### config.mk
export PLATFORM = asap7
export DESIGN_NAME = udp_port_demux
export DESIGN_NICKNAME = d
export VERILOG_FILES = /design/src/rtl/udp_pkg.sv /design/src/rtl/udp_port_match.sv /design/src/rtl/udp_port_demux.sv
export SDC_FILE = /design/constraint.sdc
export NUM_CORES = 1
export LEC_CHECK = 0
export BUFFER_PORTS_ARGS = -buffer_cell BUFx4_ASAP7_75t_R
export CORE_AREA = 1 1 27.6 27.8
export CORNER = TC
export DETAILED_ROUTE_END_ITERATION = 10
export DIE_AREA = 0 0 28.6 28.8
export MAX_ROUTING_LAYER = M5
export PLACE_DENSITY = 0.55
export SLEW_MARGIN = 20
export SYNTH_ARGS = -nofsm -noshare
export SYNTH_HDL_FRONTEND = slang
export SYNTH_SLANG_ARGS = --single-unit
### constraint.sdc
# times in ps, capacitances in fF
create_clock -name CLK -period 580 [get_ports CLK]
set_input_delay 58 -clock CLK [delete_from_list [all_inputs] [get_ports CLK]]
set_output_delay 58 -clock CLK [all_outputs]
set_load 1 [all_outputs]
### src/rtl/udp_pkg.sv
// Shared encodings for the UDP port demultiplexer: result codes, header size, FSM states.
// Pure declarations; no timing or flow control of its own.
package udp_pkg;

    localparam logic [1:0] UDP_TYPE_UNSUP  = 2'b00;
    localparam logic [1:0] UDP_TYPE_VALID  = 2'b01;
    localparam logic [1:0] UDP_TYPE_LENERR = 2'b10;

    localparam int UDP_HDR_BYTES = 8;

    typedef enum logic [2:0] {
        ST_IDLE    = 3'd0,
        ST_HDR     = 3'd1,
        ST_PAYLOAD = 3'd2,
        ST_DRAIN   = 3'd3,
        ST_DONE    = 3'd4
    } udp_state_e;

endpackage

### src/rtl/udp_port_match.sv
// Parallel compare of a destination port against the port table; lowest matching index wins.
// Purely combinational, zero latency; no flow control.
module udp_port_match #(
    parameter int                    N_PORTS   = 2,
    parameter logic [16*N_PORTS-1:0] PORT_LIST = {16'd10_003, 16'd10_002}
) (
    input  logic [15:0]                                 dst_port_i,
    output logic                                        match_o,
    output logic [((N_PORTS > 1) ? $clog2(N_PORTS) : 1)-1:0] idx_o
);

    localparam int IDX_W = (N_PORTS > 1) ? $clog2(N_PORTS) : 1;

    // Scan from the top so the lowest matching entry is written last.
    always_comb begin
        match_o = 1'b0;
        idx_o   = '0;
        for (int i = N_PORTS - 1; i >= 0; i--) begin
            if (dst_port_i == PORT_LIST[16*i +: 16]) begin
                match_o = 1'b1;
                idx_o   = IDX_W'(i);
            end
        end
    end

endmodule

### src/rtl/udp_port_demux.sv
// UDP header parse + destination-port filter, payload packed MSB-first into WORD_BYTES words.
// Words appear the cycle after their completing byte; no backpressure, the byte stream is never stalled.
module udp_port_demux
    import udp_pkg::*;
#(
    parameter int                    N_PORTS    = 2,
    parameter logic [16*N_PORTS-1:0] PORT_LIST  = {16'd10_003, 16'd10_002},
    parameter int                    WORD_BYTES = 9
) (
    input  logic                                              CLK,
    input  logic                                              RST_N,
    input  logic [7:0]                                        IN_DATA,
    input  logic                                              IN_DATA_VLD,
    input  logic                                              UDP_EN,
    output logic [63:0]                                       UDP_HEADER,
    output logic                                              UDP_DONE,
    output logic [1:0]                                        UDP_TYPE,
    output logic [((N_PORTS > 1) ? $clog2(N_PORTS) : 1)-1:0] UDP_PORT_IDX,
    output logic [8*WORD_BYTES-1:0]                           UDP_DATA,
    output logic                                              UDP_DATA_VLD,
    output logic [WORD_BYTES-1:0]                             UDP_DATA_KEEP,
    output logic                                              UDP_DATA_LAST
);

    localparam int IDX_W = (N_PORTS > 1) ? $clog2(N_PORTS) : 1;
    localparam int WW    = 8 * WORD_BYTES;

    function automatic logic [WORD_BYTES-1:0] keep_mask(input int n);
        logic [WORD_BYTES-1:0] m;
        m = '0;
        for (int b = 0; b < WORD_BYTES; b++) begin
            m[WORD_BYTES-1-b] = (b < n);
        end
        return m;
    endfunction

    udp_state_e          state_q, state_d;
    logic [2:0]          hcnt_q, hcnt_d;
    logic [63:0]         hdr_q, hdr_d;       // wire order: byte 0 in bits 63:56
    logic [15:0]         pcnt_q, pcnt_d;
    logic [15:0]         plen_q, plen_d;
    logic [4:0]          fill_q, fill_d;
    logic [WW-1:0]       word_q, word_d, word_nxt;
    logic [1:0]          type_q, type_d;
    logic [WW-1:0]       data_q, data_d;
    logic [WORD_BYTES-1:0] keep_q, keep_d;
    logic                dvld_q, dvld_d;
    logic                last_q, last_d;
    logic                done_q, done_d;
    logic [63:0]         hdr_out_q, hdr_out_d;
    logic [1:0]          type_out_q, type_out_d;
    logic [IDX_W-1:0]    idx_q, idx_d;

    logic                match;
    logic [IDX_W-1:0]    match_idx;
    logic [15:0]         len_w;
    logic                pay_last;

    assign len_w    = hdr_q[31:16];
    assign pay_last = ((pcnt_q + 16'd1) == plen_q);

    udp_port_match #(
        .N_PORTS   (N_PORTS),
        .PORT_LIST (PORT_LIST)
    ) u_match (
        .dst_port_i (hdr_q[47:32]),
        .match_o    (match),
        .idx_o      (match_idx)
    );

    always_comb begin
        state_d    = state_q;
        hcnt_d     = hcnt_q;
        hdr_d      = hdr_q;
        pcnt_d     = pcnt_q;
        plen_d     = plen_q;
        fill_d     = fill_q;
        word_d     = word_q;
        type_d     = type_q;
        data_d     = data_q;
        keep_d     = keep_q;
        dvld_d     = 1'b0;
        last_d     = 1'b0;
        done_d     = 1'b0;
        hdr_out_d  = hdr_out_q;
        type_out_d = type_out_q;
        idx_d      = idx_q;
        word_nxt   = word_q;
        word_nxt[(WORD_BYTES - 1 - int'(fill_q)) * 8 +: 8] = IN_DATA;

        case (state_q)
            ST_IDLE: begin
                if (UDP_EN && IN_DATA_VLD) begin
                    hdr_d   = {IN_DATA, 56'd0};
                    hcnt_d  = 3'd1;
                    state_d = ST_HDR;
                end
            end
            ST_HDR: begin
                if (!IN_DATA_VLD) begin
                    type_d  = UDP_TYPE_LENERR;
                    state_d = ST_DONE;
                end else begin
                    hdr_d[(7 - int'(hcnt_q)) * 8 +: 8] = IN_DATA;
                    hcnt_d = hcnt_q + 3'd1;
                    // Dst and length are complete by now; only the checksum byte is still arriving.
                    if (hcnt_q == 3'(UDP_HDR_BYTES - 1)) begin
                        if (match) begin
                            idx_d = match_idx;
                        end
                        if (!match) begin
                            type_d  = UDP_TYPE_UNSUP;
                            state_d = ST_DRAIN;
                        end else if (len_w < 16'(UDP_HDR_BYTES)) begin
                            type_d  = UDP_TYPE_LENERR;
                            state_d = ST_DRAIN;
                        end else if (len_w == 16'(UDP_HDR_BYTES)) begin
                            type_d  = UDP_TYPE_VALID;
                            state_d = ST_DRAIN;
                        end else begin
                            plen_d  = len_w - 16'(UDP_HDR_BYTES);
                            pcnt_d  = '0;
                            fill_d  = '0;
                            word_d  = '0;
                            state_d = ST_PAYLOAD;
                        end
                    end
                end
            end
            ST_PAYLOAD: begin
                if (!IN_DATA_VLD) begin
                    if (fill_q != 5'd0) begin
                        data_d = word_q;
                        keep_d = keep_mask(int'(fill_q));
                        dvld_d = 1'b1;
                        last_d = 1'b1;
                    end
                    type_d  = UDP_TYPE_LENERR;
                    state_d = ST_DONE;
                end else begin
                    pcnt_d = pcnt_q + 16'd1;
                    // The final byte always closes a word, so an empty LAST word never exists.
                    if (pay_last || (fill_q == 5'(WORD_BYTES - 1))) begin
                        data_d = word_nxt;
                        keep_d = keep_mask(int'(fill_q) + 1);
                        dvld_d = 1'b1;
                        last_d = pay_last;
                        word_d = '0;
                        fill_d = '0;
                    end else begin
                        word_d = word_nxt;
                        fill_d = fill_q + 5'd1;
                    end
                    if (pay_last) begin
                        type_d  = UDP_TYPE_VALID;
                        state_d = ST_DRAIN;
                    end
                end
            end
            ST_DRAIN: begin
                if (!IN_DATA_VLD) begin
                    state_d = ST_DONE;
                end
            end
            ST_DONE: begin
                done_d     = 1'b1;
                hdr_out_d  = {hdr_q[15:0], hdr_q[31:16], hdr_q[47:32], hdr_q[63:48]};
                type_out_d = type_q;
                state_d    = ST_IDLE;
            end
            default: begin
                state_d = ST_IDLE;
            end
        endcase
    end

    always_ff @(posedge CLK or negedge RST_N) begin
        if (!RST_N) begin
            state_q    <= ST_IDLE;
            hcnt_q     <= '0;
            hdr_q      <= '0;
            pcnt_q     <= '0;
            plen_q     <= '0;
            fill_q     <= '0;
            word_q     <= '0;
            type_q     <= '0;
            data_q     <= '0;
            keep_q     <= '0;
            dvld_q     <= 1'b0;
            last_q     <= 1'b0;
            done_q     <= 1'b0;
            hdr_out_q  <= '0;
            type_out_q <= '0;
            idx_q      <= '0;
        end else begin
            state_q    <= state_d;
            hcnt_q     <= hcnt_d;
            hdr_q      <= hdr_d;
            pcnt_q     <= pcnt_d;
            plen_q     <= plen_d;
            fill_q     <= fill_d;
            word_q     <= word_d;
            type_q     <= type_d;
            data_q     <= data_d;
            keep_q     <= keep_d;
            dvld_q     <= dvld_d;
            last_q     <= last_d;
            done_q     <= done_d;
            hdr_out_q  <= hdr_out_d;
            type_out_q <= type_out_d;
            idx_q      <= idx_d;
        end
    end

    assign UDP_HEADER    = hdr_out_q;
    assign UDP_DONE      = done_q;
    assign UDP_TYPE      = type_out_q;
    assign UDP_PORT_IDX  = idx_q;
    assign UDP_DATA      = data_q;
    assign UDP_DATA_VLD  = dvld_q;
    assign UDP_DATA_KEEP = keep_q;
    assign UDP_DATA_LAST = last_q;

endmodule
# After elaboration in Yosys (flattened, before gate mapping)
# Index checks and enable logic that the tools add are counted.
[word_totals]
reg_bits = 332
latch_bits = 0
mem_bits_rw = 0
rom_bits = 0
in_bits = 12
output_inout_bits = 151
mem_count = 0
[classes]
add_sub_neg = 9
n_mul = 0
n_div = 0
order_cmp = 19
n_eq_ne = 22
shifts = 4
muxes = 65
bitwise = 2
n_reduce_logical = 14
[ops]
columns = ["cell", "count"]
rows = [
  ["2-to-1 mux 72 bit", 10],
  ["one-hot mux 72 bit (2 select lines)", 1],
  ["2-to-1 mux 64 bit", 2],
  ["one-hot mux 64 bit (2 select lines)", 1],
  ["2-to-1 mux 16 bit", 6],
  ["bitwise mux 72 bit", 1],
  ["variable shift 8 x 33 -> 72 bit, first input constant", 1],
  ["variable part select 8 x 33 -> 72 bit", 1],
  ["bitwise mux 64 bit", 1],
  ["variable shift 8 x 33 -> 64 bit, first input constant", 1],
  ["variable part select 8 x 33 -> 64 bit", 1],
  ["2-to-1 mux 5 bit", 7],
  ["negation 7 -> 33 bit", 1],
  ["negation 9 -> 33 bit", 1],
  ["equality test 16 x 14 -> 1 bit, second input constant", 2],
  ["one-hot mux 16 bit (2 select lines)", 1],
  ["2-to-1 mux 9 bit", 3],
  ["< comparator 3 x 6 -> 1 bit, first input constant", 4],
  ["2-to-1 mux 3 bit", 7],
  ["< comparator 3 x 5 -> 1 bit, first input constant", 4],
  ["adder 16 x 1 -> 16 bit, second input constant", 1],
  ["equality test 16 bit", 1],
  ["equality test 16 x 4 -> 1 bit, second input constant", 1],
  ["< comparator 16 x 4 -> 1 bit, second input constant", 1],
  ["other kinds (36)", 75],
]

# Longest topological paths before layout
# Gate-level depths: netlist of run 1.
[depth]
depth_word = 7
mapped_depth = 13
mapped_depth_nobuf = 8

# By module
# From an unflattened synthesis of run 1, not the netlist that was laid out.
[hier_totals]
cells_unflattened = 1693
area_unflattened_um2 = 243.617
[modules_own_cells]
columns = ["mod", "n_inst", "cells_each", "area_per_inst_um2"]
rows = [
  ["udp_port_demux", 1, 1679, 242.509],
  ["udp_port_match", 1, 14, 1.108],
]

# Worst setup path after synthesis of run 1
# OpenSTA, ideal clock, no wires.
[synth_path]
kind = "reg-to-reg"
start = "reg pcnt_q[11]"
end = "reg keep_q[8], in the netlist UDP_DATA_KEEP[8]"
setup_ps = 25.6
arrival_time_ps = 426.2
setup_slack_ps = 128.2
path_stages_with_launch = 13
period_less_slack_ps = 451.8
path_cell_list = "DFFASRHQNx1 BUFx6f OR5x1 OR5x1 XNOR2x2 OA21x2 AND4x2 AO21x1 BUFx3 OAI21x1 BUFx3 BUFx4f NAND2x1"
[synth_between]
elab_chain_len = 5
[synth_rtl]
columns = ["element", "line_no", "source"]
rows = [
  ["start: declaration", "udp_port_demux.sv:40", "logic [15:0] pcnt_q, pcnt_d;"],
  ["start signal: assignment", "udp_port_demux.sv:199", "pcnt_q <= pcnt_d;"],
  ["adder 16 x 1 -> 16 bit", "udp_port_demux.sv:60", "assign pay_last = ((pcnt_q + 16'd1) == plen_q);"],
  ["equality test 16 bit", "udp_port_demux.sv:60", ""],
  ["logical OR 1 bit", "udp_port_demux.sv:143", "if (pay_last || (fill_q == 5'(WORD_BYTES - 1))) begin"],
  ["!= test 2 x 1 -> 1 bit (no source line)", "n/a", ""],
  ["AND reduction 3 bit (no source line)", "n/a", ""],
  ["end signal: assignment", "udp_port_demux.sv:205", "keep_q <= keep_d;"],
  ["end: declaration", "udp_port_demux.sv:46", "logic [WORD_BYTES-1:0] keep_q, keep_d;"],
]
# Every way passes these cells.
# A chain may end at the register's enable or synchronous reset.

# Final worst setup path of run 1
[layout_path]
start = "reg pcnt_q[2]"
end = "reg data_q[39], in the netlist UDP_DATA[39]"
[layout_between]
elab_chain_len = 5
[layout_rtl]
columns = ["element", "line_no", "source"]
rows = [
  ["adder 16 x 1 -> 16 bit", "udp_port_demux.sv:60", ""],
  ["equality test 16 bit", "udp_port_demux.sv:60", ""],
  ["logical OR 1 bit", "udp_port_demux.sv:143", ""],
  ["!= test 2 x 1 -> 1 bit (no source line)", "n/a", ""],
  ["AND reduction 3 bit (no source line)", "n/a", ""],
  ["end signal: assignment", "udp_port_demux.sv:204", "data_q <= data_d;"],
  ["end: declaration", "udp_port_demux.sv:45", "logic [WW-1:0] data_q, data_d;"],
]
# Every way passes these cells.

==> results of run 1 <==
timing repair:
action | CTS | global route
setup buffers | 0 | 0
endpoints found under the hold margin | 101 | 0
hold buffers | 3 | 0
through the flow:
stage | utilization [%] | hold WS [ps]
after floorplan | - | 36.8
after global placement | 39.1 | 56.5
after detailed placement | 39.1 | 56.7
after CTS | 40.3 | 7.91
after global routing | 40.3 | 6.66
final | 40.3 | 7.87
metal layers:
metal / global-route usage [%] / up-vias
M1: - / 6105
M2: 20.7 / 10100
M3: 17.8 / 892
M4: 1.41 / 115
M5: 1.21 / 0
M6: - / 0
M7: - / -
cell families after synthesis:
family / synth area share (%)
buffers and inverters: 8.95
flip-flops: 51.4
AO/OA/AOI/OAI: 24.9
XOR/XNOR: 2.03
AND/OR/NAND/NOR: 12.7
other: 0.0178
registers in the layout, summed over array words and instances, names as in the netlist, 2 cells and up:
name and count:
UDP_DATA_KEEP 9, hcnt_q 3, UDP_HEADER 64, fill_q 5
hdr_q 64, pcnt_q 16, plen_q 16, UDP_TYPE 2
type_q 2, word_q 72, state_q 3, UDP_DATA 72
cell type report:
class                      count  area share [%]
clock inverter                 8           0.339
multi-input combinational    918            34.3
tie                          332            5.12
timing repair buffer         185            6.71
sequential                   332            44.4
clock buffer                  28            2.72
tap                          246            2.53
inverter                     252            3.89
placed cells by master, fill, tap and decap left out, drive strengths merged, types with 2 or more instances in the layout:
master     count
AND2          27
AND3         100
AND4          16
AND5           3
AO21         117
AO22           2
AO32          68
AOI21         86
AOI211         3
BUF          213
DFFASRHQN    332
INV          259
NAND2         54
NOR2          40
NOR3           3
OA21          97
OA211         86
OA31           8
OAI21         13
OAI22         57
OR2            8
OR3           83
OR4            6
OR5            6
TIEHI        332
XNOR2         27
XOR2           4
power by group through the flow:
| stage | registers, mW | logic [mW] | clock network, mW |
|---|---|---|---|
| after floorplan | 1.03 | 0.675 | 0 |
| after global placement | 1.06 | 0.893 | 0 |
| after detailed placement | 1.06 | 0.897 | 0 |
| final | 1.05 | 0.897 | 0.537 |
| after CTS | 1.05 | 0.903 | 0.545 |
| after global routing | 1.06 | 0.945 | 0.565 |
path summary, 6_finish.rpt:
| path | start | to | depth (start not counted) |
|---|---|---|---|
| hold reg to reg | UDP_DATA_KEEP[8] | UDP_DATA_KEEP[8] | 1 |
| setup / recovery | pcnt_q[2] | UDP_DATA[39] | 9 |
| hold / removal | RST_N | UDP_DATA[11] | 3 |
| setup reg to reg | pcnt_q[2] | UDP_DATA[39] | 9 |
| min in group CLK | IN_DATA[6] | word_q[54] | 2 |
| max in group asynchronous | RST_N | UDP_DATA[52] | 4 |
critical path, stage by stage, from the launching register on:
cell and delay (ps):
DFFASRHQNx1 80, OR4x1 87, OR5x1 76, OR2x2 37, XNOR2x1 21, AND4x2 23
AO21x2 30, BUFx6f 32, OA211x2 64, AOI21x1 14
==> flow_metrics.env, run 1 <==
export IMPL_cts_root_buf="BUFx8"
export IMPL_final_area_um2=284
export IMPL_ir_worst_vdd_v=0.00264
export IMPL_fmaxAchievable_mhz=1870
export IMPL_path_clk_slew_ps=17
export IMPL_setup_viol=0
export IMPL_final_instance_count_excl_fill=2301
export IMPL_ios=163
export IMPL_pwr_density_cell_mw_per_mm2=8750
export IMPL_diodes=0
export IMPL_place_area_um2=275
export IMPL_synth_top_cell_area_share_pct=51.4
export IMPL_synth_area_leaders="DFFASRHQNx1 51%, INVx1 4.5%, AO21x1 4.2%, AOI21x1 4.1%, OA211x2 4.1%"
export IMPL_dpl_hpwl_um=4000
export IMPL_crit_fanout=81
export IMPL_crit_path_end_kind="flop"
export IMPL_clock_skew_final_ps=9.93
export IMPL_grt_max_degree=98
export IMPL_syn_inst=1635
export IMPL_area_delta_synth_final_pct=15.7
export IMPL_grt_pass1_wl_um=9020
export IMPL_yosysTopAreaCell="DFFASRHQNx1"
export IMPL_p_int_mw=1.68
export IMPL_p_leak_nw=225
export IMPL_start_kind="flop"
export IMPL_maxCapViolCount=0
export IMPL_die_height_um=28.8
export IMPL_arrival_ps=600
export IMPL_drive_gt1_share_pct=23.5
export IMPL_rows=98
export IMPL_pre_cts_ws_ps=69.8
export IMPL_fin_nets=2054
export IMPL_num_vias=17200
export IMPL_critPathKind="flop to flop"
export IMPL_hold_path_class="input pin to asynchronous set/reset pin"
export IMPL_clock_latency_ps=92
export IMPL_grt_use_total_pct=11.0
export IMPL_cts_made_buffers=21
export IMPL_regToRegSetupSlack_ps=44
export IMPL_async_flop_share_pct=100
export IMPL_ys_seq_elements=332
export IMPL_slew_viol_final=0
export IMPL_synth_avg_cell_area_um2=0.150
export IMPL_synth_cell_type_count=38
export IMPL_gp_congestion=0.599
export IMPL_overflow=0
export IMPL_relSlewSlack_pct=23.8
export IMPL_combPwrFrac_pct=36.1
export IMPL_wire_per_inst_um=2.59
export IMPL_outcome="finished clean"
export IMPL_initial_core_util_pct=34.9
export IMPL_top_layer_used="M5"
export IMPL_vias_per_cell=7.48
export IMPL_nFillCells=3542
export IMPL_finalCritPeriodShare_pct=92.4
export IMPL_drc_errors=0
export IMPL_synth_main_ff_cell="DFFASRHQNx1"
export IMPL_setup_ws_ps=44.3
export IMPL_io_buffers=162
export IMPL_cts_sinks=332
export IMPL_wl_m2_um=2430
export IMPL_synth_most_common_cell="DFFASRHQNx1"
export IMPL_switchingPower_uw=804
export IMPL_die_width_um=28.6
export IMPL_seq_area_um2=126
export IMPL_wl_um=5960
export IMPL_htree_levels=1
export IMPL_rsz0062_at_grt="false"
export IMPL_die_area_um2=824
export IMPL_yosysSeqAreaShare_pct=51.4
export IMPL_wl_m4_um=375
export IMPL_wl_m3_um=3020
export IMPL_dr_first_iter_drc_count=566
export IMPL_dr_pass1_iters=6
export IMPL_synth_commonest_cells="332 x DFFASRHQNx1, 251 x INVx1, 117 x AO21x1"
export IMPL_post_cts_resized=0
export IMPL_finalHoldViolCount=0
export IMPL_pwr_share_clk_pct=21.7
export IMPL_fp_coreArea_um2=703
export IMPL_min_period_ps=536
export IMPL_cts_path_max_buffers=3
export IMPL_netSwitchingFraction_pct=32.4
export IMPL_dp_cells=2262
export IMPL_synth_warnings=1
export IMPL_ant_nets=0
export IMPL_cts_tree="done"
export IMPL_finalPower_mw=2.48
export IMPL_worstMarginPinSlew_ps=244
export IMPL_critical_path_required_ps=645
export IMPL_synth_area_um2=245
export IMPL_seq_power_share_pct=42.2
export IMPL_totalNegativeSetupSlack_ps=0
export IMPL_multi_input_area_um2=97.3
export IMPL_grt_pass1_vias=15200
Power figures use the tool's default switching activity.
==> run 2, diff against run 1 <==
Settings changed: CTS_CLUSTER_SIZE from default to 12, PLACE_DENSITY 0.55 to 0.62.
==> run 2 against run 1 <==
Sequential share of layout area fell by 0.27 points. Clock skew rose by 3.9 ps. Register-to-register slack barely moved. Power rose by 2.9%. Sequential cell count did not move. Die area did not move. Cell area rose by 0.62%. Worst hold slack got worse by 3.6 ps. First-iteration DRC count fell by 13%. Clock-buffer cell count rose by 3. Clock power rose by 12%. Critical path type unchanged. Largest power group unchanged.
==> flow_metrics.env, run 2 (synthesis results as in run 1) <==
export IMPL_pwr_share_clk_pct=23.5
export IMPL_gp_congestion=0.608
export IMPL_switchingPower_uw=807
export IMPL_wl_um=5840
export IMPL_seq_power_share_pct=41.3
export IMPL_cts_sinks=332
export IMPL_finalCritPeriodShare_pct=92.3
export IMPL_maxCapViolCount=0
export IMPL_critPathKind="flop to flop"
export IMPL_grt_pass1_wl_um=8890
export IMPL_wl_m4_um=508
export IMPL_num_vias=17200
export IMPL_cts_setup_buffers=0
export IMPL_cts_hold_fix_buffers=4
export IMPL_ant_nets=0
export IMPL_wl_m2_um=2220
export IMPL_htree_levels=1
export IMPL_dr_first_iter_drc_count=495
export IMPL_final_util_pct=40.6
export IMPL_die_height_um=28.8
export IMPL_rows=98
export IMPL_setup_viol=0
export IMPL_min_period_ps=535
export IMPL_combPwrFrac_pct=35.1
export IMPL_crit_fanout=19
export IMPL_vias_per_cell=7.48
export IMPL_relSlewSlack_pct=28.2
export IMPL_fp_coreArea_um2=703
export IMPL_outcome="finished clean"
export IMPL_overflow=0
export IMPL_final_instance_count_excl_fill=2299
export IMPL_ios=163
export IMPL_cts_root_buf="BUFx8"
export IMPL_dp_cells=2260
export IMPL_nFillCells=3342
export IMPL_clock_skew_final_ps=13.8
export IMPL_die_area_um2=824
export IMPL_start_kind="flop"
export IMPL_fmaxAchievable_mhz=1870
export IMPL_ir_worst_vdd_v=0.00360
export IMPL_drive_gt1_share_pct=23.4
export IMPL_slew_viol_final=0
export IMPL_totalNegativeSetupSlack_ps=0
export IMPL_dpl_hpwl_um=3960
export IMPL_slowest_stage="OR4x1"
export IMPL_path_clk_slew_ps=13
export IMPL_diodes=0
export IMPL_grt_pass1_vias=15200
export IMPL_die_width_um=28.6
export IMPL_clock_latency_ps=105
export IMPL_initial_core_util_pct=34.9
export IMPL_crit_path_end_kind="flop"
export IMPL_cts_path_max_buffers=3
export IMPL_wl_m3_um=2980
export IMPL_top_layer_used="M5"
export IMPL_hold_slack_ps=4.23
export IMPL_pwr_density_cell_mw_per_mm2=8960
export IMPL_wire_per_inst_um=2.54
export IMPL_dr_pass1_iters=4
export IMPL_finalHoldViolCount=0
export IMPL_final_cell_mix="332 x DFFASRHQNx1, 332 x TIEHIx1, 251 x INVx1"
export IMPL_grt_max_degree=94
export IMPL_slowest_delay_ps=88
export IMPL_cts_made_buffers=31
export IMPL_netSwitchingFraction_pct=31.6
export IMPL_critical_path_required_ps=648
export IMPL_p_int_mw=1.75
export IMPL_arrival_ps=604
export IMPL_grt_use_total_pct=10.8
export IMPL_finalPower_mw=2.56
export IMPL_cp_cell_sequence="OR4x1 -> OR5x1 -> OR2x2 -> XNOR2x1 -> AND4x2 -> AO21x1 -> BUFx3 -> OR3x1 -> OAI22x1"
export IMPL_area_delta_synth_final_pct=16.4
export IMPL_drc_errors=0
export IMPL_fin_nets=2065
export IMPL_cts_tree="done"
export IMPL_rsz0062_at_grt="false"
export IMPL_hold_path_class="input pin to flop"
export IMPL_worstMarginPinSlew_ps=230
export IMPL_io_buffers=162
export IMPL_p_leak_nw=229
-- run 2: critical path, delay by kind of cell (launching register included) --
| family | cells | cell delay [ps] |
|---|---|---|
| buffers and inverters | 1 | 33 |
| xor gates and xnor gates | 1 | 21 |
| AOI/OAI and AO/OA | 2 | 53 |
| and+or+nand+nor | 5 | 299 |
| DFF | 1 | 84 |
-- run 2: power groups by stage --
stage          clock network, mW  logic (mW)  registers (mW)
2_1_floorplan                  0       0.675            1.03
3_3_place_gp                   0       0.887            1.06
3_5_place_dp                   0       0.891            1.07
4_1_cts                    0.609       0.897            1.05
5_1_grt                    0.632       0.943            1.07
6_report                   0.602       0.898            1.06
-- run 2: through the flow --
| stage | worst slack [ps] | area [um2] |
|---|---|---|
| after floorplan | 128 | 260 |
| after global placement | 71.6 | 275 |
| after detailed placement | 69.0 | 275 |
| after CTS | 54.5 | 285 |
| after global routing | 35.3 | 285 |
| final | 44.6 | 285 |
-- run 2: area by class of cell --
type	count	area [um2]	share of cell area (%)
inverter	252	11.0	3.87
sequential	332	126	44.1
clock buffer	31	9.51	3.33
multi-input combinational	918	97.3	34.1
timing repair buffer	186	19.7	6.91
tie	332	14.5	5.09
clock inverter	2	0.219	0.0767
tap	246	7.17	2.51
-- run 2: final timing paths --
kind	slack [ps]	start	cells after the start	to
max in group asynchronous	429	RST_N	5	word_q[29]
min reg2reg	56	UDP_DATA_KEEP[8]	1	UDP_DATA_KEEP[8]
max	45	pcnt_q[1]	9	word_q[9]
min in group asynchronous	9	RST_N	4	word_q[9]
max reg2reg	45	pcnt_q[1]	9	word_q[9]
min	4	IN_DATA[6]	2	hdr_q[62]
-- run 2: routing by layer --
metal  GRT usage, %  vias to the layer above
M7                -                        -
M6                -                        0
M5             1.26                        0
M4             1.73                      125
M3             17.5                     1014
M2             19.9                     9947
M1                -                     6116
